[config.mk]
export PLATFORM = asap7
export DESIGN_NAME = ym3438_phase_gen_flat
export DESIGN_NICKNAME = d
export VERILOG_FILES = /design/src/rtl/ym3438_phase_gen_pkg.sv /design/src/rtl/ym3438_phase_gen_if.sv /design/src/rtl/ym3438_phase_gen_ring.sv /design/src/rtl/ym3438_phase_gen.sv /design/src/flat_wrapper.sv
export SDC_FILE = /design/constraint.sdc
export NUM_CORES = 1
export LEC_CHECK = 0
export ABC_AREA = 1
export BUFFER_PORTS_ARGS = -buffer_cell BUFx2_ASAP7_75t_R
export CAP_MARGIN = 25
export CELL_PAD_IN_SITES_DETAIL_PLACEMENT = 1
export CELL_PAD_IN_SITES_GLOBAL_PLACEMENT = 2
export CORE_MARGIN = 1
export CORE_UTILIZATION = 46
export CORNER = BC
export CTS_CLUSTER_SIZE = 40
export DETAILED_ROUTE_END_ITERATION = 10
export PLACE_DENSITY = 0.84
export RECOVER_POWER = 50
export SLEW_MARGIN = 0
export SYNTH_ARGS = -nofsm -noshare
export SYNTH_HDL_FRONTEND = slang
export SYNTH_SLANG_ARGS = --single-unit
[constraint.sdc]
# times in ps, capacitances in fF
create_clock -name MCLK -period 730 [get_ports MCLK]
set_input_delay 36.5 -clock MCLK [delete_from_list [all_inputs] [get_ports MCLK]]
set_output_delay 36.5 -clock MCLK [all_outputs]
set_load 5 [all_outputs]
[src/rtl/ym3438_phase_gen_pkg.sv]
// Shared constants and types for the YM3438 phase generator slice.
package ym3438_phase_gen_pkg;

  localparam int SLOTS   = 24;
  localparam int PHASE_W = 20;
  localparam int OUT_W   = 10;
  localparam int FNUM_W  = 11;
  localparam int BASE_W  = 17;
  localparam int SLOT_W  = 5;

  typedef logic [SLOT_W-1:0]  slot_idx_t;
  typedef logic [PHASE_W-1:0] phase_t;
  typedef logic [BASE_W-1:0]  inc17_t;

  // Slot counter advance: 0..SLOTS-1, wrapping so it never reaches 24..31.
  function automatic slot_idx_t next_slot(slot_idx_t s);
    return (s == slot_idx_t'(SLOTS - 1)) ? slot_idx_t'(0) : s + slot_idx_t'(1);
  endfunction

endpackage

[src/rtl/ym3438_phase_gen_if.sv]
// Per-slot bus between the detune stage, the phase generator and the operator stage.
interface ym3438_phase_gen_if;
  import ym3438_phase_gen_pkg::*;

  logic                c1;
  logic                c2;
  logic [FNUM_W-1:0]   fnum;
  logic [2:0]          block;
  logic                dt_sign;
  logic [4:0]          dt_value;
  logic [3:0]          mul;
  logic                pg_reset;
  logic [OUT_W-1:0]    phase_out;
  phase_t              phase_raw;
  slot_idx_t           slot_out;

  modport master (
    output c1, c2, fnum, block, dt_sign, dt_value, mul, pg_reset,
    input  phase_out, phase_raw, slot_out
  );

  modport slave (
    input  c1, c2, fnum, block, dt_sign, dt_value, mul, pg_reset,
    output phase_out, phase_raw, slot_out
  );

endinterface

[src/rtl/ym3438_phase_gen_ring.sv]
// 24-entry phase storage: a shift ring whose tail is the oldest slot's phase.
module ym3438_phase_ring
  import ym3438_phase_gen_pkg::*;
(
  input  logic   clk,
  input  logic   ic_n,
  input  logic   en,
  input  phase_t din,
  output phase_t dout
);

  phase_t ring_q [SLOTS];
  phase_t ring_d [SLOTS];

  // Shift one position per slot step; the new phase enters at the head.
  always_comb begin
    ring_d = ring_q;
    if (en) begin
      ring_d[0] = din;
      for (int i = 1; i < SLOTS; i++) begin
        ring_d[i] = ring_q[i-1];
      end
    end
  end

  // Ring storage, cleared entirely by the chip reset.
  always_ff @(posedge clk) begin
    if (!ic_n) begin
      for (int i = 0; i < SLOTS; i++) begin
        ring_q[i] <= '0;
      end
    end else begin
      ring_q <= ring_d;
    end
  end

  assign dout = ring_q[SLOTS-1];

endmodule

[src/rtl/ym3438_phase_gen.sv]
// YM3438 phase generator: fnum/block -> detuned, multiplied increment -> per-slot 20-bit phase.
module ym3438_phase_gen
  import ym3438_phase_gen_pkg::*;
(
  input  logic MCLK,
  input  logic IC,
  ym3438_phase_gen_if.slave bus
);

  logic              step_c1;
  logic              step_c2;

  logic [FNUM_W-1:0] fnum_q, fnum_d;
  logic [2:0]        block_q, block_d;
  logic              dt_sign_q, dt_sign_d;
  logic [4:0]        dt_value_q, dt_value_d;
  logic [3:0]        mul_q, mul_d;
  logic              pg_reset_q, pg_reset_d;

  inc17_t            base_q, base_d;
  inc17_t            inc17_q, inc17_d;
  phase_t            inc20_q, inc20_d;
  logic              pgr_q, pgr_d;

  phase_t            phase_raw_q, phase_raw_d;
  slot_idx_t         slot_out_q, slot_out_d;
  slot_idx_t         slot_cnt_q, slot_cnt_d;

  logic [BASE_W:0]   shifted;
  phase_t            old_phase;
  phase_t            new_phase;

  // c2 wins when both enables are high, so c1 only latches on its own.
  assign step_c1 = bus.c1 & ~bus.c2;
  assign step_c2 = bus.c2;

  // Shift into 18 bits so block 7 keeps the fnum MSB before the halving.
  assign shifted   = {7'b0, fnum_q} << block_q;
  assign new_phase = pgr_q ? phase_t'(0) : old_phase + inc20_q;

  // Input latching on c1, pipeline and accumulator advance on c2.
  always_comb begin
    fnum_d      = fnum_q;
    block_d     = block_q;
    dt_sign_d   = dt_sign_q;
    dt_value_d  = dt_value_q;
    mul_d       = mul_q;
    pg_reset_d  = pg_reset_q;
    base_d      = base_q;
    inc17_d     = inc17_q;
    inc20_d     = inc20_q;
    pgr_d       = pgr_q;
    phase_raw_d = phase_raw_q;
    slot_out_d  = slot_out_q;
    slot_cnt_d  = slot_cnt_q;

    if (step_c1) begin
      fnum_d     = bus.fnum;
      block_d    = bus.block;
      dt_sign_d  = bus.dt_sign;
      dt_value_d = bus.dt_value;
      mul_d      = bus.mul;
      pg_reset_d = bus.pg_reset;
    end

    if (step_c2) begin
      base_d      = shifted[BASE_W:1];
      inc17_d     = dt_sign_q ? base_q - inc17_t'(dt_value_q)
                              : base_q + inc17_t'(dt_value_q);
      inc20_d     = (mul_q == 4'd0) ? {4'b0, inc17_q[BASE_W-1:1]}
                                    : phase_t'({3'b0, inc17_q} * {16'b0, mul_q});
      pgr_d       = pg_reset_q;
      phase_raw_d = new_phase;
      slot_out_d  = slot_cnt_q;
      slot_cnt_d  = next_slot(slot_cnt_q);
    end
  end

  // State registers with synchronous active-low clear from IC.
  always_ff @(posedge MCLK) begin
    if (!IC) begin
      fnum_q      <= '0;
      block_q     <= '0;
      dt_sign_q   <= 1'b0;
      dt_value_q  <= '0;
      mul_q       <= '0;
      pg_reset_q  <= 1'b0;
      base_q      <= '0;
      inc17_q     <= '0;
      inc20_q     <= '0;
      pgr_q       <= 1'b0;
      phase_raw_q <= '0;
      slot_out_q  <= '0;
      slot_cnt_q  <= '0;
    end else begin
      fnum_q      <= fnum_d;
      block_q     <= block_d;
      dt_sign_q   <= dt_sign_d;
      dt_value_q  <= dt_value_d;
      mul_q       <= mul_d;
      pg_reset_q  <= pg_reset_d;
      base_q      <= base_d;
      inc17_q     <= inc17_d;
      inc20_q     <= inc20_d;
      pgr_q       <= pgr_d;
      phase_raw_q <= phase_raw_d;
      slot_out_q  <= slot_out_d;
      slot_cnt_q  <= slot_cnt_d;
    end
  end

  ym3438_phase_ring u_ring (
    .clk  (MCLK),
    .ic_n (IC),
    .en   (step_c2),
    .din  (new_phase),
    .dout (old_phase)
  );

  assign bus.phase_raw = phase_raw_q;
  assign bus.phase_out = phase_raw_q[PHASE_W-1:PHASE_W-OUT_W];
  assign bus.slot_out  = slot_out_q;

endmodule

[src/flat_wrapper.sv]
// flat-port wrapper written by rule: the top's interface ports become plain ports
module ym3438_phase_gen_flat import ym3438_phase_gen_pkg::*;
  (MCLK, IC, bus_c1, bus_c2, bus_fnum, bus_block, bus_dt_sign, bus_dt_value, bus_mul, bus_pg_reset, bus_phase_out, bus_phase_raw, bus_slot_out);
  ym3438_phase_gen_if bus_i ();
  input  logic MCLK;
  input  logic IC;
  input wire logic [$bits(bus_i.c1)-1:0] bus_c1;
  input wire logic [$bits(bus_i.c2)-1:0] bus_c2;
  input wire logic [$bits(bus_i.fnum)-1:0] bus_fnum;
  input wire logic [$bits(bus_i.block)-1:0] bus_block;
  input wire logic [$bits(bus_i.dt_sign)-1:0] bus_dt_sign;
  input wire logic [$bits(bus_i.dt_value)-1:0] bus_dt_value;
  input wire logic [$bits(bus_i.mul)-1:0] bus_mul;
  input wire logic [$bits(bus_i.pg_reset)-1:0] bus_pg_reset;
  output wire logic [$bits(bus_i.phase_out)-1:0] bus_phase_out;
  output wire logic [$bits(bus_i.phase_raw)-1:0] bus_phase_raw;
  output wire logic [$bits(bus_i.slot_out)-1:0] bus_slot_out;
  assign bus_i.c1 = bus_c1;
  assign bus_i.c2 = bus_c2;
  assign bus_i.fnum = bus_fnum;
  assign bus_i.block = bus_block;
  assign bus_i.dt_sign = bus_dt_sign;
  assign bus_i.dt_value = bus_dt_value;
  assign bus_i.mul = bus_mul;
  assign bus_i.pg_reset = bus_pg_reset;
  assign bus_phase_out = bus_i.phase_out;
  assign bus_phase_raw = bus_i.phase_raw;
  assign bus_slot_out = bus_i.slot_out;
  ym3438_phase_gen u_core (.MCLK(MCLK), .IC(IC), .bus(bus_i));
endmodule
* Yosys cells after proc, flatten, opt, wreduce, memory -nomap -nowiden *
Cells that the tools add are included.

cells by class
  bitwise logic cells = 2
  equal/unequal tests = 1
  reduce and logical (&&, ||, !) cells = 1
  $add $sub $neg = 4
  multipliers = 1
  shift-type cells = 1
  mux-type cells = 4

operators with widths
  cell                                         number
  two-way mux 20 bit                           2
  adder 20 bit                                 1
  multiplier 17 x 4 -> 20 bit                  1
  left shift 11 x 3 -> 18 bit                  1
  adder 17 x 5 -> 17 bit                       1
  two-way mux 17 bit                           1
  subtractor 17 x 5 -> 17 bit                  1
  adder 5 x 1 -> 5 bit, second input constant  1
  == test 5 bit, second input constant         1
  two-way mux 5 bit                            1
  logical NOT 4 bit                            1
  bitwise AND 1 bit                            1
  NOT 1 bit                                    1

word-level totals
  register bits after elaboration = 570
  word-level logic and storage cells = 50
  output and inout port bits = 35

* Depth between registers and ports, before layout *
  word-level depth = 2
  mapped depth = 17
  mapped depth without buffers = 15

* Cells and area by module *
A second synthesis with hierarchy kept.

unflattened totals
  cells, all modules = 3791
  area total of the unflattened synthesis = 468.674 sq um

modules (own cells, without submodules)
  module             sequential area each (sq um)  times used  area an instance (sq um)  cells an instance
  ym3438_phase_ring  139.968                       1           332.993                   2582
  ym3438_phase_gen   32.076                        1           135.681                   1209

* Least setup slack after synthesis *
Ideal clock, no wire load.

  path type = reg2reg
  from = reg u_core.mul_q[2]
  to = reg u_core.inc20_q[16]
  arrival time = 391.2 ps
  period minus slack after synthesis = 402.9 ps
  stages on the path, launching flop included = 16
  slack = 327.1 ps
  required time = 718.3 ps
  buffers on the path = 2
  cell sequence = DFFHQNx1 BUFx2 BUFx2 OR2x2 FAx1 FAx1 XOR2x2 INVx1 NOR2x1 AND2x2 AO21x1 AND3x1 OA21x2 NOR2x1 XOR2x2 AOI21x1

between the ends
  cells in the longest elaborated chain, start to end = 2
  elaborated cells between the ends (all ways) = 3
  those cells by class = mul: 1; mux: 1; reduce/logical: 1

ends and longest elaborated chain
  item                                                              RTL line                                        text
  start, declared                                                   ym3438_phase_gen.sv:17                          logic [3:0] mul_q, mul_d;
  start signal, assigned                                            ym3438_phase_gen.sv:100                         mul_q <= mul_d;
  multiplier 17 x 4 -> 20 bit or logical NOT 4 bit (tied branches)  ym3438_phase_gen.sv:71, ym3438_phase_gen.sv:70
  two-way mux 20 bit (*)                                            ym3438_phase_gen.sv:70                          inc20_d = (mul_q == 4'd0) ? {4'b0, inc17_q[BASE_W-1:1]}
  end signal, assigned                                              ym3438_phase_gen.sv:104                         inc20_q <= inc20_d;
  end, declared                                                     ym3438_phase_gen.sv:22                          phase_t inc20_q, inc20_d;

Every way passes the cells marked *; elsewhere a longest branch is shown, timed or not.
A chain may end at the register's enable or synchronous reset.

* Worst setup path after layout *
  from = in bus_c2
  to = reg u_core.u_ring.ring_q[343] (netlist name)

RTL lines
  item                  RTL line                     text
  start, declared       flat_wrapper.sv:8            input wire logic [$bits(bus_i.c2)-1:0] bus_c2;
  end signal, assigned  ym3438_phase_gen_ring.sv:33  ring_q <= ring_d;
  end, declared         ym3438_phase_gen_ring.sv:12  phase_t ring_q [SLOTS];

No word-level cell between the ends.

==> flow_metrics.env <==
export IMPL_status="finished, violations left"
export IMPL_violations="max-capacitance violations, max-slew violations"
export IMPL_finalSetupTns_ps=0
export IMPL_crit_type="in2reg"
export IMPL_dieArea_um2=939
export IMPL_synthCells=2744
export IMPL_async_flop_share=0
export IMPL_slew_headroom=-0.134
export IMPL_synth_ff_type="DFFHQNx1"
export IMPL_fill_cells=4949
export IMPL_finalHoldViolations=0
export IMPL_wirelength_mm=6.08
export IMPL_die_h_um=30.6
export IMPL_yosys_area_share_simple=0.0897
export IMPL_min_period_over_period=0.741
export IMPL_powerDensity_mw_per_mm2=6810
export IMPL_wl_per_cell_um=2.06
export IMPL_pin_count=64
export IMPL_rr_worst_depth=14
export IMPL_first_global_vias=22000
export IMPL_postCtsSetupBuffers=0
export IMPL_switching_power_mw=0.725
export IMPL_overflow=0
export IMPL_p_seq_frac=0.503
export IMPL_seqCellArea_um2=166
export IMPL_worst_pin_slew_ps=363
export IMPL_vias_per_cell=7.38
export IMPL_clock_sinks=570
export IMPL_r2r_setup_slack_ps=270
export IMPL_path_max_fanout=63
export IMPL_hold_path_endpoint="u_core.fnum_q[9]"
export IMPL_placed_cell_area_um2=375
export IMPL_seq_area_frac_synth=0.441
export IMPL_syn_avg_cell_area_um2=0.137
export IMPL_num_rows=105
export IMPL_fmax_ghz=1.85
export IMPL_arrival_ps=609
export IMPL_finalNetCount=2736
export IMPL_timing_rr_end="u_core.inc20_q[16]"
export IMPL_synthTopCellsByArea="DFFHQNx1 (44%), AOI21x1 (17%), AO21x1 (13%)"
export IMPL_cts_tree="done"
export IMPL_clkPwrFrac=0.332
export IMPL_cts_buffers=29
export IMPL_fin_hold_ws_ps=6.26
export IMPL_min_period_ps=541
export IMPL_final_common_cell="DFFHQNx1"
export IMPL_slew_violations=239
export IMPL_synthAdderAreaFrac=0.0178
export IMPL_root_buffer="BUFx8"
export IMPL_synthToLayoutAreaGrowth_pct=3.60
export IMPL_gp_congestion=0.543
export IMPL_hp_start="bus_fnum[9]"
export IMPL_p_sw_frac=0.273
export IMPL_io_buffers=63
export IMPL_coreArea_um2=810
export IMPL_r2r_start="u_core.mul_q[3]"
export IMPL_dpl_hpwl_mm=3.98
export IMPL_ys_seq_elements=570
export IMPL_synthXorXnorAreaFrac=0.0320
export IMPL_final_cell_mix="DFFHQNx1 (570), AO21x1 (567), AOI21x1 (537)"
export IMPL_fin_area_um2=391
export IMPL_num_antenna_cells=0
export IMPL_p_comb_frac=0.165
export IMPL_synthesis_area_um2=377
export IMPL_final_setup_skew_ps=12.0
export IMPL_dp_cells=2852
export IMPL_required_ps=798
export IMPL_intPower_mw=1.93
export IMPL_grtUsageTotal=0.0780
export IMPL_multi_input_area_um2=185
export IMPL_yosysWarnings=1
export IMPL_syn_nets=2804
export IMPL_clkTransAtPathRegs_ps=14
export IMPL_ant_nets=0
export IMPL_p_leak_nw=215
export IMPL_total_power_mw=2.66
export IMPL_worst_setup_path_end_kind="register"
export IMPL_setup_viol_count_final=0
export IMPL_clk_path_buf_depth=3
export IMPL_yosysTopAreaCell="DFFHQNx1"
export IMPL_maxCapViolations=2
export IMPL_hold_path_class="in2reg"
export IMPL_start_util=0.466
export IMPL_drtIter0Drc=651
export IMPL_h_tree_depth=1
export IMPL_firstDrtPassIters=4
export IMPL_synth_distinct_cells=38
export IMPL_final_cells=2959
export IMPL_drc=0
export IMPL_grt_max_degree=152
export IMPL_grt_pass1_wl_mm=10.3
export IMPL_synth_comb_area_leader="compound AO/OA/AOI/OAI gates"
export IMPL_clock_latency_ps=84
export IMPL_irDropWorstVdd_uv=2870
export IMPL_via_count=21800
export IMPL_rsz0062_at_grt="no"
export IMPL_drive_gt1_frac=0.172
export IMPL_yosys_area_top_type_share=0.441
export IMPL_synth_compound_area_frac=0.350
export IMPL_startpoint_type="primary input"
export IMPL_hold_depth=5
export IMPL_die_w_um=30.6
## registers in the layout (all words and copies together), names as in the netlist
name / count
u_core.pg_reset_q: 1
u_core.u_ring.dout: 20
u_core.dt_sign_q: 1
u_core.bus.slot_out: 5
u_core.pgr_q: 1
u_core.mul_q: 4
u_core.slot_cnt_q: 5
u_core.dt_value_q: 5
u_core.inc17_q: 17
u_core.bus.phase_raw: 20
u_core.fnum_q: 11
u_core.inc20_q: 20
u_core.u_ring.ring_q: 440
u_core.block_q: 3
u_core.base_q: 17
## metrics by stage
step	util	worst slack [ps]
4_1_cts	0.483	266
6_report	0.483	189
2_1_floorplan	-	327
3_3_place_gp	0.462	274
5_1_grt	0.483	181
3_5_place_dp	0.462	270
## how the worst max path moves through the flow
stage | start | to | slack, ps
floorplan | u_core.mul_q[2] | u_core.inc20_q[16] | 327
global placement | u_core.mul_q[3] | u_core.inc20_q[16] | 274
detailed placement | u_core.mul_q[3] | u_core.inc20_q[16] | 270
CTS | u_core.mul_q[3] | u_core.inc20_q[16] | 266
global route | bus_c2 | u_core.bus.phase_raw[3] | 181
finish | bus_c2 | u_core.u_ring.ring_q[343] | 189
## power by group through the flow
stage | combinational [mW] | sequential (mW) | clock (mW)
finish | 0.438 | 1.34 | 0.883
global route | 0.461 | 1.34 | 0.930
CTS | 0.434 | 1.34 | 0.899
detailed placement | 0.427 | 1.38 | 0
global placement | 0.422 | 1.38 | 0
floorplan | 0.410 | 1.36 | 0
## kinds of logic (layout without fill, tap and decap cells)
group,count (synthesis),after routing
AO/OA/AOI/OAI,1267,1267
XOR/XNOR,75,75
buffers and inverters,427,379
AND/OR/NAND/NOR,371,371
adder cells (fa/ha/maj),34,34
flip-flops,570,570
## layer usage
metal | vias to the layer above | wire, µm | global-route usage
M3 | 384 | 3070 | 0.166
M6 | 0 | 0 | 0
M4 | 91 | 204 | 0.0108
M2 | 12400 | 2710 | 0.189
M1 | 9006 | - | -
M5 | 0 | 102 | 0.0109
M7 | - | 0 | 0
## repair_timing
action	4_1_cts	5_1_grt
resized for setup	0	0
hold buffers	53	1
endpoints found under the hold margin	50	1
## Yosys cell counts (2+ instances only)
library cell	count
AOI221x1	12
XNOR2x2	15
AOI21x1	537
INVx1	183
NOR3x1	2
OR2x2	12
OAI22x1	3
NOR2x1	149
AO221x1	3
AO32x1	4
DFFHQNx1	570
XOR2x2	57
AO22x1	16
AND4x1	2
NOR2x2	3
BUFx2	231
AND3x1	15
OR4x1	2
NAND2x1	84
NAND3x1	7
BUFx6f	3
OA21x2	63
OAI21x1	36
OA211x2	19
FAx1	31
AND2x2	88
AO21x1	567
AOI211x1	6
NAND2x2	5
XNOR2x1	3
BUFx3	7
MAJx2	3
## critical path, stage by stage
cell	delay (ps)
BUFx2	11
BUFx2	13
BUFx2	34
INVx1	111
BUFx2	105
BUFx2	131
AOI21x1	23
## final cells by class
class,instances,area share
clock buffers,46,0.0307
clock inverters,5,0.00187
inverters,185,0.0209
multi-input cells,1747,0.473
flip-flops and latches,570,0.425
well taps,263,0.0196
repair buffers,143,0.0288
Note: power is estimated with default switching activity, not from simulation.
